The PDK used here is ASAP7 with modified .lib files: the timing, capacitance and power values were changed, while the .lef, .gds and wire RC files are unchanged. All results below are for the modified .lib, and differ from what the original PDK gives.

## src/rtl/quad_counter.sv

```systemverilog
// -----------------------------------------------------------------------------
// quad_counter
//
// Quadrature encoder decoder with a bounded position counter.
//
// The two encoder phases form a 2-bit state AB = {i_phase_a, i_phase_b} that
// walks 00 -> 10 -> 11 -> 01 -> 00 when turning clockwise and the reverse way
// when turning counter-clockwise. Every single-bit change moves a signed
// sub-counter one way or the other. When the sub-counter reaches +/-p_STEPS a
// detent is reported and the position count moves by one, either wrapping or
// saturating at the [p_MIN, p_MAX] limits. A change of both bits at once cannot
// come from a real encoder and is reported as an error.
//
// Parameters
//   p_WIDTH      position counter width
//   p_MIN        lowest count value (unsigned)
//   p_MAX        highest count value (unsigned), p_MIN < p_MAX < 2**p_WIDTH
//   p_INIT       count value after reset, p_MIN <= p_INIT <= p_MAX
//   p_MODE       0 = wrap at the limits, 1 = saturate at the limits
//   p_STEPS      valid transitions per detent (1, 2 or 4)
//   p_ERR_WIDTH  error counter width
//
// Ports
//   clk            sole clock, rising edge
//   rst            asynchronous, active-high reset
//   i_phase_a      encoder phase A, already synchronised to clk
//   i_phase_b      encoder phase B, already synchronised to clk
//   i_load         single-cycle strobe: load iv_load_value (clamped)
//   iv_load_value  value to load
//   i_clear_err    clears the error counter
//   ov_count       current position count
//   o_step         one-cycle pulse per completed detent
//   o_cw           direction of the last detent (1 = CW), held between steps
//   o_err          one-cycle pulse on an illegal transition
//   ov_err_cnt     saturating count of illegal transitions
//   o_at_min       high while ov_count == p_MIN
//   o_at_max       high while ov_count == p_MAX
// -----------------------------------------------------------------------------

`default_nettype none

module quad_counter #(
    parameter int unsigned p_WIDTH     = 8,
    parameter int unsigned p_MIN       = 0,
    parameter int unsigned p_MAX       = 255,
    parameter int unsigned p_INIT      = 0,
    parameter int unsigned p_MODE      = 0,
    parameter int unsigned p_STEPS     = 4,
    parameter int unsigned p_ERR_WIDTH = 4
) (
    input  logic                   clk,
    input  logic                   rst,
    input  logic                   i_phase_a,
    input  logic                   i_phase_b,
    input  logic                   i_load,
    input  logic [p_WIDTH-1:0]     iv_load_value,
    input  logic                   i_clear_err,
    output logic [p_WIDTH-1:0]     ov_count,
    output logic                   o_step,
    output logic                   o_cw,
    output logic                   o_err,
    output logic [p_ERR_WIDTH-1:0] ov_err_cnt,
    output logic                   o_at_min,
    output logic                   o_at_max
);

    // -------------------------------------------------------------------------
    // Local constants
    // -------------------------------------------------------------------------

    // Count arithmetic runs one bit wider than the count so that +1 at
    // p_MAX = 2**p_WIDTH - 1 does not fold back to zero.
    localparam int unsigned L_EXT_W = p_WIDTH + 1;

    // Load clamping uses two extra bits: the top bit is the borrow of a
    // subtraction and tells which side of a limit the load value is on.
    localparam int unsigned L_CMP_W = p_WIDTH + 2;

    // Signed sub-counter wide enough to hold +/-p_STEPS.
    localparam int unsigned L_SUB_W = $clog2(p_STEPS + 1) + 1;

    localparam logic [p_WIDTH-1:0] L_MIN  = p_WIDTH'(p_MIN);
    localparam logic [p_WIDTH-1:0] L_MAX  = p_WIDTH'(p_MAX);
    localparam logic [p_WIDTH-1:0] L_INIT = p_WIDTH'(p_INIT);

    localparam logic [L_EXT_W-1:0] L_EXT_ONE = L_EXT_W'(1);
    localparam logic [L_CMP_W-1:0] L_CMP_MIN = L_CMP_W'(p_MIN);
    localparam logic [L_CMP_W-1:0] L_CMP_MAX = L_CMP_W'(p_MAX);

    localparam logic signed [L_SUB_W-1:0] L_SUB_ONE = L_SUB_W'(1);
    localparam logic signed [L_SUB_W-1:0] L_SUB_POS = L_SUB_W'(p_STEPS);
    localparam logic signed [L_SUB_W-1:0] L_SUB_NEG = -L_SUB_POS;

    localparam logic [p_ERR_WIDTH-1:0] L_ERR_SAT = '1;

    localparam bit L_WRAP = (p_MODE == 0);

    // Classification of one sample of AB against the previous sample.
    typedef enum logic [1:0] {
        TR_NONE,     // AB unchanged
        TR_CW,       // one bit changed, clockwise order
        TR_CCW,      // one bit changed, counter-clockwise order
        TR_ILLEGAL   // both bits changed
    } trans_e;

    // Next AB state when turning clockwise: 00 -> 10 -> 11 -> 01 -> 00.
    function automatic logic [1:0] f_cw_next(input logic [1:0] ab);
        logic [1:0] nxt;
        case (ab)
            2'b00:   nxt = 2'b10;
            2'b10:   nxt = 2'b11;
            2'b11:   nxt = 2'b01;
            default: nxt = 2'b00;
        endcase
        return nxt;
    endfunction

    function automatic trans_e f_classify(input logic [1:0] prev,
                                          input logic [1:0] cur);
        trans_e kind;
        if (prev == cur) begin
            kind = TR_NONE;
        end else if ((prev ^ cur) == 2'b11) begin
            kind = TR_ILLEGAL;
        end else if (cur == f_cw_next(prev)) begin
            kind = TR_CW;
        end else begin
            kind = TR_CCW;
        end
        return kind;
    endfunction

    // -------------------------------------------------------------------------
    // Registers
    // -------------------------------------------------------------------------

    logic [1:0]                r_prev_ab;
    logic                      r_primed;   // r_prev_ab holds a real sample
    logic signed [L_SUB_W-1:0] r_sub;
    logic [p_WIDTH-1:0]        r_count;
    logic                      r_step;
    logic                      r_cw;
    logic                      r_err;
    logic [p_ERR_WIDTH-1:0]    r_err_cnt;

    // -------------------------------------------------------------------------
    // Transition decode
    // -------------------------------------------------------------------------

    logic [1:0] w_ab;
    trans_e     w_trans;

    assign w_ab    = {i_phase_a, i_phase_b};
    assign w_trans = f_classify(r_prev_ab, w_ab);

    // -------------------------------------------------------------------------
    // Sub-counter and detent detection
    // -------------------------------------------------------------------------

    logic signed [L_SUB_W-1:0] w_sub_inc;
    logic signed [L_SUB_W-1:0] w_sub_dec;
    logic signed [L_SUB_W-1:0] w_sub_nxt;
    logic                      w_detent;
    logic                      w_detent_cw;

    assign w_sub_inc = r_sub + L_SUB_ONE;
    assign w_sub_dec = r_sub - L_SUB_ONE;

    always_comb begin
        // NOTE: every signal driven here gets a default before any branch, so
        // no path leaves it unassigned and no latch is inferred.
        w_sub_nxt   = r_sub;
        w_detent    = 1'b0;
        w_detent_cw = 1'b0;

        case (w_trans)
            TR_CW: begin
                if (w_sub_inc == L_SUB_POS) begin
                    w_sub_nxt   = '0;
                    w_detent    = 1'b1;
                    w_detent_cw = 1'b1;
                end else begin
                    w_sub_nxt = w_sub_inc;
                end
            end
            TR_CCW: begin
                if (w_sub_dec == L_SUB_NEG) begin
                    w_sub_nxt = '0;
                    w_detent  = 1'b1;
                end else begin
                    w_sub_nxt = w_sub_dec;
                end
            end
            // A glitch or missed sample: forget any partial detent.
            TR_ILLEGAL: w_sub_nxt = '0;
            default:    w_sub_nxt = r_sub;
        endcase
    end

    // -------------------------------------------------------------------------
    // Count candidates: one step up, one step down, and the clamped load value
    // -------------------------------------------------------------------------

    logic [L_EXT_W-1:0] w_count_ext;
    logic [L_EXT_W-1:0] w_up_ext;
    logic [L_EXT_W-1:0] w_dn_ext;
    logic [p_WIDTH-1:0] w_count_up;
    logic [p_WIDTH-1:0] w_count_dn;

    assign w_count_ext = {1'b0, r_count};
    assign w_up_ext    = w_count_ext + L_EXT_ONE;
    assign w_dn_ext    = w_count_ext - L_EXT_ONE;

    always_comb begin
        w_count_up = w_up_ext[p_WIDTH-1:0];
        if (r_count == L_MAX) begin
            w_count_up = L_WRAP ? L_MIN : L_MAX;
        end
    end

    always_comb begin
        w_count_dn = w_dn_ext[p_WIDTH-1:0];
        if (r_count == L_MIN) begin
            w_count_dn = L_WRAP ? L_MAX : L_MIN;
        end
    end

    logic [L_CMP_W-1:0] w_load_cmp;
    logic [L_CMP_W-1:0] w_load_minus_min;
    logic [L_CMP_W-1:0] w_max_minus_load;
    logic               w_load_below_min;
    logic               w_load_above_max;
    logic [p_WIDTH-1:0] w_count_load;

    assign w_load_cmp       = {2'b00, iv_load_value};
    assign w_load_minus_min = w_load_cmp - L_CMP_MIN;
    assign w_max_minus_load = L_CMP_MAX - w_load_cmp;
    assign w_load_below_min = w_load_minus_min[L_CMP_W-1];
    assign w_load_above_max = w_max_minus_load[L_CMP_W-1];

    always_comb begin
        w_count_load = iv_load_value;
        if (w_load_below_min) begin
            w_count_load = L_MIN;
        end else if (w_load_above_max) begin
            w_count_load = L_MAX;
        end
    end

    // -------------------------------------------------------------------------
    // Error counter: clear wins over a simultaneous error, otherwise saturate
    // -------------------------------------------------------------------------

    logic [p_ERR_WIDTH-1:0] w_err_cnt_nxt;

    always_comb begin
        w_err_cnt_nxt = r_err_cnt;
        if (i_clear_err) begin
            w_err_cnt_nxt = '0;
        end else if ((w_trans == TR_ILLEGAL) && (r_err_cnt != L_ERR_SAT)) begin
            w_err_cnt_nxt = r_err_cnt + 1'b1;
        end
    end

    // -------------------------------------------------------------------------
    // State update
    // -------------------------------------------------------------------------

    always_ff @(posedge clk or posedge rst) begin
        if (rst) begin
            r_prev_ab <= 2'b00;
            r_primed  <= 1'b0;
            r_sub     <= '0;
            r_count   <= L_INIT;
            r_step    <= 1'b0;
            r_cw      <= 1'b0;
            r_err     <= 1'b0;
            r_err_cnt <= '0;
        end else begin
            // NOTE: non-blocking assignments throughout, so every register is
            // computed from the values sampled at this edge regardless of the
            // statement order below.
            r_prev_ab <= w_ab;
            r_step    <= 1'b0;
            r_err     <= 1'b0;

            if (!r_primed) begin
                // r_prev_ab still holds its reset value, not a real sample;
                // comparing against it could fake a step or an error.
                r_primed <= 1'b1;
            end else begin
                r_err     <= (w_trans == TR_ILLEGAL);
                r_err_cnt <= w_err_cnt_nxt;

                if (i_load) begin
                    // A detent completing on this edge is dropped.
                    r_count <= w_count_load;
                    r_sub   <= '0;
                end else begin
                    r_sub <= w_sub_nxt;
                    if (w_detent) begin
                        r_step  <= 1'b1;
                        r_cw    <= w_detent_cw;
                        r_count <= w_detent_cw ? w_count_up : w_count_dn;
                    end
                end
            end
        end
    end

    // -------------------------------------------------------------------------
    // Outputs
    // -------------------------------------------------------------------------

    assign ov_count   = r_count;
    assign o_step     = r_step;
    assign o_cw       = r_cw;
    assign o_err      = r_err;
    assign ov_err_cnt = r_err_cnt;
    assign o_at_min   = (r_count == L_MIN);
    assign o_at_max   = (r_count == L_MAX);

endmodule

`default_nettype wire

```

## config.mk

```make
export PLATFORM = asap7
export DESIGN_NAME = quad_counter
export DESIGN_NICKNAME = d
export VERILOG_FILES = /design/src/rtl/quad_counter.sv
export SDC_FILE = /design/constraint.sdc
export NUM_CORES = 1
export LEC_CHECK = 0
export BUFFER_PORTS_ARGS = -buffer_cell BUFx2_ASAP7_75t_R
export CAP_MARGIN = 25
export CORE_ASPECT_RATIO = 1.2
export CORE_UTILIZATION = 57
export CORNER = WC
export DETAILED_ROUTE_END_ITERATION = 7
export PLACE_DENSITY = 0.81
export SLEW_MARGIN = 20
export SYNTH_ARGS = -nofsm -noshare
export SYNTH_HDL_FRONTEND = slang
export SYNTH_SLANG_ARGS = --single-unit
export TNS_END_PERCENT = 50
export WC_NLDM_LIB_FILES = /design/modified/asap7sc7p5t_AO_RVT_SS_nldm_211120.lib /design/modified/asap7sc7p5t_INVBUF_RVT_SS_nldm_220122.lib /design/modified/asap7sc7p5t_OA_RVT_SS_nldm_211120.lib /design/modified/asap7sc7p5t_SIMPLE_RVT_SS_nldm_211120.lib /design/modified/asap7sc7p5t_SEQ_RVT_SS_nldm_220123.lib
```

## constraint.sdc

```tcl
# times in ps, capacitances in fF
create_clock -name clk -period 690 [get_ports clk]
set_input_delay 103.5 -clock clk [delete_from_list [all_inputs] [get_ports clk]]
set_output_delay 103.5 -clock clk [all_outputs]
set_load 1 [all_outputs]
```

## asap7_excerpts/config.mk

```make
# From asap7/config.mk (excerpt)
# A value set with ?= is a default, which the design's own settings replace.
export DONT_USE_CELLS          = *x1p*_ASAP7* *xp*_ASAP7*
export DONT_USE_CELLS          += SDF* ICG*
export IO_PLACER_H             ?= M4
export IO_PLACER_V             ?= M5
export PLACE_DENSITY ?= 0.60
export MIN_ROUTING_LAYER       ?= M2
export MIN_CLK_ROUTING_LAYER   ?= M4
export MAX_ROUTING_LAYER       ?= M7
```

## asap7_excerpts/tech.lef

```lef
# From asap7/lef/asap7_tech_1x_201209.lef (excerpt)
LAYER M1
  TYPE ROUTING ;
  DIRECTION VERTICAL ;
  PITCH 0.036 ;
  WIDTH 0.018 ;
END M1
LAYER M2
  TYPE ROUTING ;
  DIRECTION HORIZONTAL ;
  WIDTH 0.018 ;
  PITCH 0.045 0.036 ;
END M2
LAYER M3
  TYPE ROUTING ;
  DIRECTION VERTICAL ;
  PITCH 0.036 ;
  WIDTH 0.018 ;
END M3
LAYER M4
  TYPE ROUTING ;
  DIRECTION HORIZONTAL ;
  PITCH 0.048 ;
  WIDTH 0.024 ;
END M4
LAYER M5
  TYPE ROUTING ;
  DIRECTION VERTICAL ;
  PITCH 0.048 ;
  WIDTH 0.024 ;
END M5
LAYER M6
  TYPE ROUTING ;
  DIRECTION HORIZONTAL ;
  PITCH 0.064 ;
  WIDTH 0.032 ;
END M6
LAYER M7
  TYPE ROUTING ;
  DIRECTION VERTICAL ;
  PITCH 0.064 ;
  WIDTH 0.032 ;
  TYPE ROUTING ;
  DIRECTION VERTICAL ;
END M7
# From asap7/lef/asap7sc7p5t_28_R_1x_220121a.lef (excerpt)
SITE asap7sc7p5t
  CLASS CORE ;
  SIZE 0.054 BY 0.270 ;
END asap7sc7p5t
```

## asap7_excerpts/setRC.tcl

```tcl
# From asap7/setRC.tcl (excerpt)
# Resistance in kohm and capacitance in fF, per um of wire. Final timing uses extracted values instead.
set_layer_rc -layer M2 -resistance 4.62311E-02 -capacitance 1.84542E-01
set_layer_rc -layer M3 -resistance 3.63251E-02 -capacitance 1.53955E-01
set_layer_rc -layer M4 -resistance 2.03083E-02 -capacitance 1.89434E-01
set_layer_rc -layer M5 -resistance 1.93005E-02 -capacitance 1.71593E-01
set_layer_rc -layer M6 -resistance 1.18619E-02 -capacitance 1.76146E-01
set_layer_rc -layer M7 -resistance 1.25311E-02 -capacitance 1.47030E-01
set_wire_rc -signal -resistance 3.23151E-02 -capacitance 1.73323E-01
set_wire_rc -clock -resistance 5.13971E-02 -capacitance 1.44549E-01
```

## asap7_excerpts/modified/cells.lib

```liberty
/* modified .lib (not the original values) */
/* An excerpt, not the whole library; the values are the modified ones that the flow read. Cells:
   for some kinds of gate, the type with the most total area after synthesis of run 1. It also
   covers part of the worst setup path after synthesis of run 1. Some of that path's arcs have their
   delay table, with only the index points near the path's slews and loads. Of an arc's conditions,
   only those that set its delay on the path are kept. Further tables are examples, with their first
   few index points only. All files have the units and conditions of the first. Everything else is
   left out. */
/* /design/modified/asap7sc7p5t_AO_RVT_SS_nldm_211120.lib (modified) */
library (asap7sc7p5t_AO_RVT_SS_nldm_211120) {
  delay_model : table_lookup;
  capacitive_load_unit (1,ff);
  leakage_power_unit : "1pW";
  time_unit : "1ps";
  voltage_unit : "1V";
  nom_voltage : 0.63;
  lu_table_template (delay_template_7x7_x1) {
    variable_1 : input_net_transition;
    variable_2 : total_output_net_capacitance;
  }
  cell (AOI211x1_ASAP7_75t_R) {
    area : 0.17496;
    leakage_power () {
      value : 839.992;
    }
    pin (Y) {
      direction : output;
      function : "(!A1 * !B * !C) + (!A2 * !B * !C)";
      max_capacitance : 46.08;
      timing () {
        related_pin : "B";
        timing_sense : negative_unate;
        timing_type : combinational;
        when : "(!A1 * A2 * !C)";
        cell_rise (delay_template_7x7_x1) {
          index_1 ("5, 10, 20");
          index_2 ("2.88, 5.76");
          values ( \
            "58.2744, 98.1189", \
            "60.0945, 100.002", \
            "63.6087, 103.459" \
          );
        }
      }
    }
    pin (A1) {
      direction : input;
      capacitance : 0.699873;
      rise_capacitance : 0.697483;
      fall_capacitance : 0.699873;
    }
    pin (A2) {
      direction : input;
      capacitance : 0.775433;
      rise_capacitance : 0.766692;
      fall_capacitance : 0.775433;
    }
    pin (B) {
      direction : input;
      capacitance : 0.754507;
      rise_capacitance : 0.746471;
      fall_capacitance : 0.754507;
    }
    pin (C) {
      direction : input;
      capacitance : 0.832056;
      rise_capacitance : 0.832056;
      fall_capacitance : 0.829433;
    }
  }
}
/* /design/modified/asap7sc7p5t_INVBUF_RVT_SS_nldm_220122.lib (modified) */
library (asap7sc7p5t_INVBUF_RVT_SS_nldm_211120) {
  lu_table_template (delay_template_7x7_x1) {
    variable_1 : input_net_transition;
    variable_2 : total_output_net_capacitance;
  }
  power_lut_template (power_template_7x7_x1) {
    variable_1 : input_transition_time;
    variable_2 : total_output_net_capacitance;
  }
  cell (BUFx2_ASAP7_75t_R) {
    area : 0.0729;
    leakage_power () {
      value : 1565.3;
    }
    pin (Y) {
      direction : output;
      function : "A";
      max_capacitance : 92.16;
    }
    pin (A) {
      direction : input;
      capacitance : 0.46598;
      rise_capacitance : 0.46598;
      fall_capacitance : 0.465865;
    }
  }
  cell (BUFx3_ASAP7_75t_R) {
    area : 0.08748;
    pin (Y) {
      direction : output;
      function : "A";
      max_capacitance : 92.16;
      timing () {
        related_pin : "A";
        timing_sense : positive_unate;
        timing_type : combinational;
        cell_fall (delay_template_7x7_x1) {
          index_1 ("40, 80");
          index_2 ("2.88, 5.76, 11.52");
          values ( \
            "52.9283, 60.3631, 73.4586", \
            "67.23, 74.9903, 88.3784" \
          );
        }
      }
    }
    pin (A) {
      direction : input;
      capacitance : 0.54069;
      rise_capacitance : 0.540644;
      fall_capacitance : 0.54069;
    }
  }
  cell (INVx1_ASAP7_75t_R) {
    area : 0.04374;
    leakage_power () {
      value : 685.943;
    }
    pin (Y) {
      direction : output;
      function : "!A";
      max_capacitance : 46.08;
      timing () {
        related_pin : "A";
        timing_sense : negative_unate;
        timing_type : combinational;
        cell_rise (delay_template_7x7_x1) {
          index_1 ("5, 10");
          index_2 ("0.72, 1.44");
          values ( \
            "11.8239, 17.4017", \
            "13.9295, 19.5459" \
          );
        }
      }
      internal_power () {
        related_pin : "A";
        rise_power (power_template_7x7_x1) {
          index_1 ("5, 10, 20");
          index_2 ("0.72, 1.44, 2.88");
          values ( \
            "0.104507, 0.106121, 0.107268", \
            "0.10152, 0.10382, 0.105171", \
            "0.0980968, 0.0996867, 0.101381" \
          );
        }
      }
    }
    pin (A) {
      direction : input;
      capacitance : 0.520889;
      rise_capacitance : 0.520889;
      fall_capacitance : 0.520301;
    }
  }
}
/* /design/modified/asap7sc7p5t_OA_RVT_SS_nldm_211120.lib (modified) */
library (asap7sc7p5t_OA_RVT_SS_nldm_211120) {
  lu_table_template (delay_template_7x7_x1) {
    variable_1 : input_net_transition;
    variable_2 : total_output_net_capacitance;
  }
  cell (OAI22x1_ASAP7_75t_R) {
    area : 0.1458;
    leakage_power () {
      value : 1132.29;
    }
    pin (Y) {
      direction : output;
      function : "(!A1 * !A2) + (!B1 * !B2)";
      max_capacitance : 46.08;
      timing () {
        related_pin : "B2";
        timing_sense : negative_unate;
        timing_type : combinational;
        when : "(A1 * A2 * !B1)";
        cell_rise (delay_template_7x7_x1) {
          index_1 ("20, 40, 80");
          index_2 ("0.72, 1.44");
          values ( \
            "28.5884, 34.5936", \
            "36.2528, 43.0431", \
            "46.586, 55.5374" \
          );
        }
      }
    }
    pin (A1) {
      direction : input;
      capacitance : 1.06528;
      rise_capacitance : 1.05678;
      fall_capacitance : 1.06528;
    }
    pin (A2) {
      direction : input;
      capacitance : 1.21477;
      rise_capacitance : 1.21477;
      fall_capacitance : 1.2126;
    }
    pin (B1) {
      direction : input;
      capacitance : 0.972188;
      rise_capacitance : 0.972188;
      fall_capacitance : 0.969479;
    }
    pin (B2) {
      direction : input;
      capacitance : 1.12155;
      rise_capacitance : 1.12155;
      fall_capacitance : 1.10962;
    }
  }
}
/* /design/modified/asap7sc7p5t_SIMPLE_RVT_SS_nldm_211120.lib (modified) */
library (asap7sc7p5t_SIMPLE_RVT_SS_nldm_211120) {
  lu_table_template (delay_template_7x7_x1) {
    variable_1 : input_net_transition;
    variable_2 : total_output_net_capacitance;
  }
  power_lut_template (power_template_7x7_x1) {
    variable_1 : input_transition_time;
    variable_2 : total_output_net_capacitance;
  }
  cell (AND2x2_ASAP7_75t_R) {
    area : 0.08748;
    leakage_power () {
      value : 2326.21;
    }
    pin (Y) {
      direction : output;
      function : "(A * B)";
      max_capacitance : 92.16;
      timing () {
        related_pin : "A";
        timing_sense : positive_unate;
        timing_type : combinational;
        cell_fall (delay_template_7x7_x1) {
          index_1 ("20, 40");
          index_2 ("1.44, 2.88, 5.76");
          values ( \
            "42.2332, 47.9827, 57.6857", \
            "51.1968, 56.9247, 66.6658" \
          );
        }
      }
    }
    pin (A) {
      direction : input;
      capacitance : 0.492246;
      rise_capacitance : 0.492246;
      fall_capacitance : 0.480869;
    }
    pin (B) {
      direction : input;
      capacitance : 0.539427;
      rise_capacitance : 0.538877;
      fall_capacitance : 0.539427;
    }
  }
  cell (NAND2x1_ASAP7_75t_R) {
    area : 0.08748;
    leakage_power () {
      value : 805.721;
    }
    pin (Y) {
      direction : output;
      function : "(!A) + (!B)";
      max_capacitance : 46.08;
      timing () {
        related_pin : "A";
        timing_sense : negative_unate;
        timing_type : combinational;
        cell_rise (delay_template_7x7_x1) {
          index_1 ("5, 10, 20");
          index_2 ("0.72, 1.44");
          values ( \
            "17.0587, 22.4678", \
            "18.9325, 24.388", \
            "22.9641, 28.3865" \
          );
        }
      }
    }
    pin (A) {
      direction : input;
      capacitance : 0.980393;
      rise_capacitance : 0.980393;
      fall_capacitance : 0.945965;
    }
    pin (B) {
      direction : input;
      capacitance : 0.979911;
      rise_capacitance : 0.979813;
      fall_capacitance : 0.979911;
    }
  }
  cell (NOR2x1_ASAP7_75t_R) {
    area : 0.08748;
    leakage_power () {
      value : 662.74;
    }
    pin (Y) {
      direction : output;
      function : "(!A * !B)";
      max_capacitance : 46.08;
      timing () {
        related_pin : "A";
        timing_sense : negative_unate;
        timing_type : combinational;
        cell_fall (delay_template_7x7_x1) {
          index_1 ("160, 320");
          index_2 ("0.72, 1.44, 2.88, 5.76");
          values ( \
            "53.9289, 64.2704, 81.5365, 107.901", \
            "76.1217, 90.1069, 113.574, 150.16" \
          );
        }
      }
    }
    pin (A) {
      direction : input;
      capacitance : 0.977813;
      rise_capacitance : 0.949616;
      fall_capacitance : 0.977813;
    }
    pin (B) {
      direction : input;
      capacitance : 0.99388;
      rise_capacitance : 0.99388;
      fall_capacitance : 0.992088;
    }
  }
  cell (OR4x1_ASAP7_75t_R) {
    area : 0.10206;
    leakage_power () {
      value : 568.123;
    }
    pin (Y) {
      direction : output;
      function : "(A) + (B) + (C) + (D)";
      max_capacitance : 46.08;
      timing () {
        related_pin : "A";
        timing_sense : positive_unate;
        timing_type : combinational;
        cell_rise (delay_template_7x7_x1) {
          index_1 ("5, 10");
          index_2 ("0.72, 1.44");
          values ( \
            "19.3332, 24.2272", \
            "21.2126, 26.1075" \
          );
        }
      }
      internal_power () {
        related_pin : "D";
        rise_power (power_template_7x7_x1) {
          index_1 ("5, 10, 20");
          index_2 ("0.72, 1.44");
          values ( \
            "0.08936, 0.0924633", \
            "0.0873541, 0.0903867", \
            "0.0835338, 0.0856301" \
          );
        }
      }
    }
    pin (A) {
      direction : input;
      capacitance : 0.626006;
      rise_capacitance : 0.626006;
      fall_capacitance : 0.622822;
    }
    pin (B) {
      direction : input;
      capacitance : 0.576164;
      rise_capacitance : 0.568934;
      fall_capacitance : 0.576164;
    }
    pin (C) {
      direction : input;
      capacitance : 0.571614;
      rise_capacitance : 0.56268;
      fall_capacitance : 0.571614;
    }
    pin (D) {
      direction : input;
      capacitance : 0.593189;
      rise_capacitance : 0.582279;
      fall_capacitance : 0.593189;
    }
  }
  cell (TIEHIx1_ASAP7_75t_R) {
    area : 0.04374;
    leakage_power () {
      value : 1.16238;
    }
    pin (H) {
      direction : output;
      function : "1";
    }
  }
  cell (XNOR2x2_ASAP7_75t_R) {
    area : 0.16038;
    leakage_power () {
      value : 3214.36;
    }
    pin (Y) {
      direction : output;
      function : "(A * B) + (!A * !B)";
      max_capacitance : 92.16;
      timing () {
        related_pin : "A";
        timing_sense : positive_unate;
        timing_type : combinational;
        when : "B";
        cell_rise (delay_template_7x7_x1) {
          index_1 ("5, 10, 20");
          index_2 ("1.44, 2.88");
          values ( \
            "30.9369, 36.6463", \
            "32.2208, 37.9322", \
            "34.7512, 40.4522" \
          );
        }
      }
    }
    pin (A) {
      direction : input;
      capacitance : 0.80295;
      rise_capacitance : 0.802226;
      fall_capacitance : 0.80295;
    }
    pin (B) {
      direction : input;
      capacitance : 0.764324;
      rise_capacitance : 0.764324;
      fall_capacitance : 0.688547;
    }
  }
}
/* /design/modified/asap7sc7p5t_SEQ_RVT_SS_nldm_220123.lib (modified) */
library (asap7sc7p5t_SEQ_RVT_SS_nldm_220123) {
  lu_table_template (delay_template_7x7) {
    variable_1 : input_net_transition;
    variable_2 : total_output_net_capacitance;
  }
  power_lut_template (passive_power_template_7x1) {
    variable_1 : input_transition_time;
  }
  cell (DFFASRHQNx1_ASAP7_75t_R) {
    area : 0.37908;
    leakage_power () {
      value : 3523.86;
    }
    pin (QN) {
      direction : output;
      function : "IQN";
      max_capacitance : 46.08;
      timing () {
        related_pin : "CLK";
        timing_sense : non_unate;
        timing_type : rising_edge;
        cell_fall (delay_template_7x7) {
          index_1 ("5, 10, 20");
          index_2 ("0.72, 1.44, 2.88");
          values ( \
            "102.039, 113.917, 131.945", \
            "104.365, 116.271, 134.303", \
            "109.066, 120.942, 138.98" \
          );
        }
      }
    }
    pin (CLK) {
      direction : input;
      capacitance : 0.47738;
      rise_capacitance : 0.47738;
      fall_capacitance : 0.476736;
      internal_power () {
        when : "(!D * !RESETN * !SETN * !QN)";
        rise_power (passive_power_template_7x1) {
          index_1 ("5, 10, 20");
          values ( \
            "0.2059, 0.204375, 0.20196" \
          );
        }
      }
    }
    pin (D) {
      direction : input;
      capacitance : 0.580592;
      rise_capacitance : 0.580592;
      fall_capacitance : 0.573862;
    }
    pin (RESETN) {
      direction : input;
      capacitance : 0.774428;
      rise_capacitance : 0.774428;
      fall_capacitance : 0.771173;
    }
    pin (SETN) {
      direction : input;
      capacitance : 1.12905;
      rise_capacitance : 1.12905;
      fall_capacitance : 1.12849;
    }
    ff (IQN,IQNN) {
      clear : "!SETN";
      clocked_on : "CLK";
      next_state : "!D";
      preset : "!RESETN";
    }
  }
}
```

Results with the modified .lib:
* The excerpt's cells in the synthesized netlist of run 1
Cells by type:
- DFFASRHQNx1 | count 22, total area 8.340 sq um
- INVx1 | count 28, total area 1.225 sq um
- OR4x1 | count 12, total area 1.225 sq um
- NAND2x1 | count 13, total area 1.137 sq um
- OAI22x1 | count 7, total area 1.021 sq um
- BUFx2 | count 13, total area 0.948 sq um
- AOI211x1 | count 5, total area 0.875 sq um
- AND2x2 | count 9, total area 0.787 sq um
- NOR2x1 | count 9, total area 0.787 sq um
- XNOR2x2 | count 4, total area 0.642 sq um
- BUFx3 | count 2, total area 0.175 sq um
- TIEHIx1 | count 1, total area 0.044 sq um
- types not in the excerpt (24) | count 80, total area 9.506 sq um
- total | count 205, total area 26.711 sq um

* Slew, load and delay along the worst setup path after synthesis of run 1
Ideal clock, no wire load.
Start of the path: kind register to register, launch clock arrival 0.0 ps
Arc by arc:
- DFFASRHQNx1 | arc CLK->QN, edge in and out rise->fall, input transition 0.0 ps, fanout 1, load capacitance 0.54 fF, arc delay 96.8 ps, output arrival 96.8 ps
- BUFx3 | arc A->Y, edge in and out fall->fall, input transition 41.4 ps, fanout 7, load capacitance 4.57 fF, arc delay 57.8 ps, output arrival 154.6 ps
- AND2x2 | arc A->Y, edge in and out fall->fall, input transition 30.3 ps, fanout 1, load capacitance 0.75 fF, arc delay 44.1 ps, output arrival 198.7 ps
- AOI211x1 | arc B->Y, edge in and out fall->rise, input transition 15.0 ps, fanout 8, load capacitance 5.08 fF, arc delay 92.4 ps, output arrival 291.1 ps
- NOR2x1 | arc A->Y, edge in and out rise->fall, input transition 187.0 ps, fanout 4, load capacitance 2.35 fF, arc delay 80.2 ps, output arrival 371.2 ps
- AO221x1 | arc A2->Y, edge in and out fall->fall, input transition 82.6 ps, fanout 1, load capacitance 1.11 fF, arc delay 89.9 ps, output arrival 461.2 ps
- OAI22x1 | arc B2->Y, edge in and out fall->rise, input transition 35.3 ps, fanout 1, load capacitance 0.58 fF, arc delay 33.2 ps, output arrival 494.3 ps
At the end point: arrival 494.3 ps, data required time 636.5 ps, path slack 142.2 ps

Results with the modified .lib:
==> results.md, run 1 <==
* Outcome: finished clean
* Seq cells post-synth at 22
* Critical Path Source: ov_count[0]
* DP Worst Slack at 67.01 ps
* CTS tree: done
* Slew Viols, Final at 0
* CP max-delay cell: DFFASRHQNx1
* Final worst-path cycle share at 0.9256
* CP Cell Sequence: AND4x1 > AND5x1 > BUFx2
* PnR worst setup slack at 51.33 ps
* Gr usage total at 0.08428
* Final net count at 266
* Cell family with the largest share of critical-path delay: simple AND/OR/NAND/NOR gates
* Layout Cells excl Fill at 305
* Post-synthesis sequential area ratio at 0.3122
* Post-layout util at 0.6828
* TritonRoute pass-1 iters at 3
* H-Tree Depth at 1
* Max VDD drop at 0.6734 mV
* Post-Synthesis Cells at 205
* Maximum fanout along the worst path at 8
* Antenna cells at 0
* Worst Setup End Kind: output port
* Max frequency at 1566 MHz
* Vias/cell at 6.774
* Wirelength per Cell at 1.659 um
* Critical path class: reg -> out
* Slew Limit Headroom at 0.4178
* Reg2reg start: r_prev_ab[0]
* CTS Root Buffer Type: BUFx2
* Final min period at 638.7 ps
* Drt first-iter violations at 58
* Vias in the first global route at 1926
* Largest net degree at the start of global routing at 23
* Post-CTS Hold Fix Bufs at 0
* Post-CTS setup buffers at 0
* First-pass GRT wire length at 852 um
* RSZ-0062 raised after global routing: no
* DRT Wirelength at 506 um
* Die area at 78.36 um^2
* Async set-reset flop share out of synthesis at 1.000
* Final Skew at 10.68 ps
* Core area at 45.27 um^2
* Critical Path AT at 535 ps
* CTS Buffer Depth at 2
* Initial core utilization at 0.5900
* Mapped Area at 26.71 um^2
* Via count at 2066
* Max-cap violations at 0
* Buf+Inv Stages, Crit Path at 1
* Final instance area at 30.91 um^2
* # DRC at 0
* Synth Area per Inst at 0.1303 um^2
* Distinct cells, synth at 36
* Placed cell areas at 30.56 um^2
* Warnings, synthesis at 1
* Leakage power at 208.4 nW
* Num rows at 27
* Inserted Clock Buffers at 3
* Clock slew at reported path FFs at 83 ps
* Dpl hpwl at 396 um
* I/O Pins at 31
* Min-delay worst type: in -> reg
* Tightest Pin Transition at 186.3 ps
* Port Buf Inserts at 30
* Die Width at 8.249 um
* Total global routing overflow at 0
* Post-DRT Antenna Nets at 0
* Area growth syn-to-layout at 15.72%
* Hold path start: i_phase_b
* Share of layout cells above drive strength 1 at 0.3267
* Setup TNS after final layout at 0 ps
* Power Density at 3102 mW/mm^2
* Slowest stage delay, CP at 190 ps
* Nature of the critical path startpoint: flop
* Placed insts at 300
* Setup violators final at 0
* Clk sink count at 22
* Die Y at 9.499 um
* Primary FF master, synth: DFFASRHQNx1
* Final RePlAce weighted congestion at 0.5029
* Data required, critical path at 587 ps
* Worst-Skew Late Latency at 97 ps
* Hold Fails Final Rpt at 0
* Post-CTS sizing at 0
-- area by class of cell --
| cell class | instances | area, um^2 |
|---|---|---|
| Multi-Input combinational cell | 137 | 15.69 |
| Tap cell | 54 | 1.575 |
| Clock inverter | 1 | 0.05832 |
| Timing Repair Buffer | 37 | 2.785 |
| Inverter | 28 | 1.239 |
| Sequential cell | 22 | 8.340 |
| Fill cell | 269 | 14.36 |
| Clock buffer | 3 | 0.2187 |
| Tie cell | 23 | 1.006 |
-- cells by family (layout without fill, tap and decap cells) --
kind of cell / count (synthesis) / after routing / share of synthesized area
buffers and inverters: 45 / 69 / 0.09880
AO/OA/AOI/OAI: 53 / 53 / 0.2658
other: 1 / 23 / 0.001638
AND/OR/NAND/NOR: 77 / 77 / 0.2795
flip-flops: 22 / 22 / 0.3122
XOR/XNOR: 7 / 7 / 0.04203
-- cells in the mapped netlist, types with 3 or more instances --
master / instances / area [um^2]
INVx1: 28 / 1.225
DFFASRHQNx1: 22 / 8.340
BUFx2: 13 / 0.9477
NAND2x1: 13 / 1.137
OR3x1: 13 / 1.137
OR4x1: 12 / 1.225
AND2x2: 9 / 0.7873
AO21x1: 9 / 0.7873
NOR2x1: 9 / 0.7873
OAI22x1: 7 / 1.021
OA21x2: 6 / 0.6124
OR5x1: 6 / 0.6998
AOI211x1: 5 / 0.8748
OA211x2: 5 / 0.5832
OR2x2: 5 / 0.4374
XNOR2x2: 4 / 0.6415
AND3x1: 3 / 0.2624
AND4x1: 3 / 0.3062
AO22x1: 3 / 0.3937
AOI21x1: 3 / 0.3499
AOI22x1: 3 / 0.4374
XOR2x2: 3 / 0.4811
-- layout by cell type, fill, tap and decap left out, types with 7 or more instances in the layout --
cell type	count
DFFASRHQNx1	22
AO21x1	9
NOR2x1	9
OR3x1	13
TIEHIx1	23
OR4x1	12
OAI22x1	7
INVx1	27
NAND2x1	13
BUFx2	34
AND2x2	9
-- sequential cells by signal, summed over array words and instances, names as in the netlist --
name / flops
r_primed: 1
ov_err_cnt: 4
ov_count: 8
o_step: 1
o_err: 1
o_cw: 1
r_prev_ab: 2
r_sub: 4
-- worst paths after layout --
check                                end  slack, ps  cells after the start
min in group asynchronous    ov_count[7]         30                      2
hold / removal              r_prev_ab[0]          7                      1
setup / recovery                o_at_min         51                      3
setup reg to reg             ov_count[4]         62                      5
max in group asynchronous   r_prev_ab[1]        604                      2
hold reg to reg            ov_err_cnt[3]        122                      1
-- through the flow --
| stage | power, mW | hold slack (ps) |
|---|---|---|
| 2_1_floorplan | 0.07367 | 79.55 |
| 3_3_place_gp | 0.08146 | 123.8 |
| 3_5_place_dp | 0.08203 | 125.5 |
| 4_1_cts | 0.09591 | 2.835 |
| 5_1_grt | 0.09962 | 0.7949 |
| 6_report | 0.09589 | 7.045 |
-- routing by layer --
layer	global-route usage	up-vias	routed length, um
M1	-	802	-
M2	0.1827	1134	179
M3	0.1791	113	265
M4	0.01967	17	44
M5	0.02635	0	17
M6	0	0	0
M7	0	-	0
-- power by group --
part | leakage [nW] | switching, mW | internal [mW]
combinational | 161 | 0.0212 | 0.0238
sequential | 44.2 | 0.00787 | 0.0285
clock | 3.03 | 0.00952 | 0.00474
-- worst register-to-register path: stages (launching register included) --
cell and delay (ps):
DFFASRHQNx1 181, XNOR2x2 70, AND5x2 115, AOI211x1 128, NAND2x1 44, OA211x2 62
(Power assumes the default switching activity.)
==> run 2, diff against run 1 <==
--- a/config.mk
+++ b/config.mk
@@ -5,6 +5,7 @@
 export SDC_FILE = /design/constraint.sdc
 export NUM_CORES = 1
 export LEC_CHECK = 0
+export ABC_AREA = 1
 export BUFFER_PORTS_ARGS = -buffer_cell BUFx2_ASAP7_75t_R
 export CAP_MARGIN = 25
 export CORE_ASPECT_RATIO = 1.2
Results with the modified .lib:
==> run 2 against run 1 <==
Worst setup slack improved by 7.0 ps. Worst hold slack better by 17 ps. Register-to-register slack gained 12 ps. Final area about the same. Clock skew is 0.87 ps higher. Final cell count unchanged. Via count fell by 17%. Sequential share of layout area hardly changed. Largest power group unchanged. Highest routed layer unchanged.
==> results.md, run 2 <==
* Share of layout cells above drive strength 1 at 0.3546
* Min-delay worst type: in -> async
* Via count at 1706
* Final net count at 266
* Most frequent CP cell: NOR2x1
* Clock slew at reported path FFs at 90 ps
* CP max-delay cell: DFFASRHQNx1
* Power Density at 3846 mW/mm^2
* Post-synth top area share at 0.3102
* Setup TNS after final layout at 0 ps
* Hold Fails Final Rpt at 0
* M4 wire len at 30 um
* Commonest non-fill, non-tap cell in the layout: BUFx2
* Die Y at 9.523 um
* Final RePlAce weighted congestion at 0.5133
* Outcome: finished clean
* Net switching power at 0.04961 mW
* Routed length on M2 at 129 um
* Combinational cell fraction of total power at 0.543
* Worst Setup End Kind: output port
* Final worst-path cycle share at 0.9155
* Nature of the critical path startpoint: flop
* TritonRoute pass-1 iters at 2
* Vias in the first global route at 1724
* Wirelength per Cell at 1.311 um
* Warnings, synthesis at 1
* Primary FF master, synth: DFFASRHQNx1
* Vias/cell at 5.593
* Critical Path AT at 528 ps
* Max frequency at 1583 MHz
* Post-CTS setup buffers at 0
* Switching portion of total power at 0.4177
* CTS Root Buffer Type: BUFx2
* Count leader, synth: NAND2x1
* Core area at 45.27 um^2
* Post-synthesis sequential area ratio at 0.3102
* Critical path class: reg -> out
* Clk sink count at 22
* M3 WL at 223 um
* Leakage power at 218.7 nW
* H-Tree Depth at 1
* CP Cell Sequence: NOR2x1 > NAND3x1 > NOR2x1 > AND2x2 > BUFx2
* Max VDD drop at 0.9652 mV
* RSZ-0062 raised after global routing: no
* Largest area contributor in the netlist: DFFASRHQNx1
* Total global routing overflow at 0
* Area growth syn-to-layout at 14.86%
* Gr usage total at 0.06764
* Area contributors post-synth: DFFASRHQNx1 (31%), NAND2x1 (7.8%), XOR2x2 (7.2%)
* Maximum fanout along the worst path at 5
* Inserted Clock Buffers at 3
* Post-Synthesis Cells at 202
* Slew Viols, Final at 0
* Mapped Area at 26.89 um^2
* Async set-reset flop share out of synthesis at 1.000
* Dpl hpwl at 334.6 um
* Clk pwr share at 0.128
* Synth top cells by count: NAND2x1 (24), DFFASRHQNx1 (22), INVx1 (21), NOR2x1 (21)
* Post-CTS sizing at 0
* Synth Area per Inst at 0.1331 um^2
* Setup violators final at 0
* First-pass GRT wire length at 695 um
* Data required, critical path at 587 ps
* WHS at 24.33 ps
* Seq cells post-synth at 22
* CTS Buffer Depth at 2
* Worst-Skew Late Latency at 98 ps
* DRT Wirelength at 400 um
* Initial core utilization at 0.5939
* Drt first-iter violations at 49
* Die Width at 8.269 um
* I/O Pins at 31
* Max-cap violations at 0
* # DRC at 0
* Max FFs per register at 8
* Post-DRT Antenna Nets at 0
* Slowest stage delay, CP at 154 ps
* Final min period at 631.7 ps
* Die area at 78.75 um^2
* CTS tree: done
* Antenna cells at 0
* P_int at 0.06894 mW
* Largest net degree at the start of global routing at 23
* Distinct cells, synth at 26
* Final Skew at 11.54 ps
* Tightest Pin Transition at 179.1 ps
* Slew Limit Headroom at 0.4402
* Most frequent cells in the layout: BUFx2 (35), NAND2x1 (24), TIEHIx1 (23)
* Port Buf Inserts at 30
* Reg power frac at 0.329
* Num rows at 27
[run 2: changes by cell type in the layout (fill, tap and decap cells not counted), moves of 6 or more]
cell     delta
XOR2x2      +9
OR4x1      -12
OR3x1      -10
OAI21x1    +10
INVx2       +7
NAND2x2     +9
NAND3x1     +6
INVx1       -7
NAND2x1    +11
OR5x1       -6
NOR2x1     +12
[run 2: path summary, 6_finish.rpt]
kind	from	slack [ps]	to	cells after the start
worst min-delay path	rst	24	ov_err_cnt[0]	2
worst max-delay path	ov_count[1]	58	o_at_max	5
min in group clk	i_phase_a	31	r_prev_ab[1]	2
worst max register to register	r_sub[0]	74	ov_count[0]	7
max in group asynchronous	rst	609	r_sub[3]	2
worst min register to register	ov_err_cnt[3]	126	ov_err_cnt[3]	1
[run 2: cell families (layout without fill, tap and decap cells)]
kind of cell	Yosys count	in the layout	share of synthesized area
flops	22	22	0.3102
other cells	1	23	0.001627
xor+xnor	16	16	0.09544
compound gates	41	41	0.1746
buf+inv	40	67	0.1025
simple gates	82	82	0.3156
[run 2: worst max-delay path, delay by kind of cell, from the launching register on]
| family | cells | cell delay (ps) |
|---|---|---|
| AND/OR/NAND/NOR | 4 | 236 |
| flip-flops | 1 | 154 |
| buffers and inverters | 1 | 39 |
[run 2: layer usage]
metal / vias to the layer above / part of all wire / GRT usage
M1: 701 / - / -
M3: 67 / 0.56 / 0.1608
M7: - / 0 / 0
M2: 918 / 0.32 / 0.1255
M6: 0 / 0 / 0
M5: 0 / 0.040 / 0.01850
M4: 20 / 0.075 / 0.01914
[run 2: repair_timing]
action	4_1_cts	5_1_grt
endpoints found under the hold margin	2	0
endpoints found under the setup margin	0	0
hold buffers	2	0
[run 2: power groups by stage]
stage          registers (mW)  clock network [mW]  logic (mW)
2_1_floorplan          0.0357                   0      0.0620
3_3_place_gp           0.0396                   0      0.0639
3_5_place_dp           0.0397                   0      0.0646
4_1_cts                0.0391              0.0154      0.0649
5_1_grt                0.0398              0.0163      0.0677
6_report               0.0391              0.0152      0.0645
[run 2: layout make-up]
class	instances	area [um^2]
fill	258	14.39
tie	23	1.006
timing repair buffer	34	2.508
tap	54	1.575
sequential	22	8.340
multi-input combinational	139	15.75
clock buffer	3	0.2187
inverter	29	1.400
clock inverter	1	0.08748
[run 2: metrics by stage]
step           power, mW  cells  worst slack, ps    util  cell area (um^2)
4_1_cts           0.1195    305            54.41  0.6821             30.88
6_report          0.1188    305            58.28  0.6821             30.88
3_3_place_gp      0.1035    299            93.57  0.6721             30.43
5_1_grt           0.1238    305            34.26  0.6821             30.88
3_5_place_dp      0.1043    299            85.20  0.6721             30.43
2_1_floorplan    0.09770    224            157.3       -             27.85
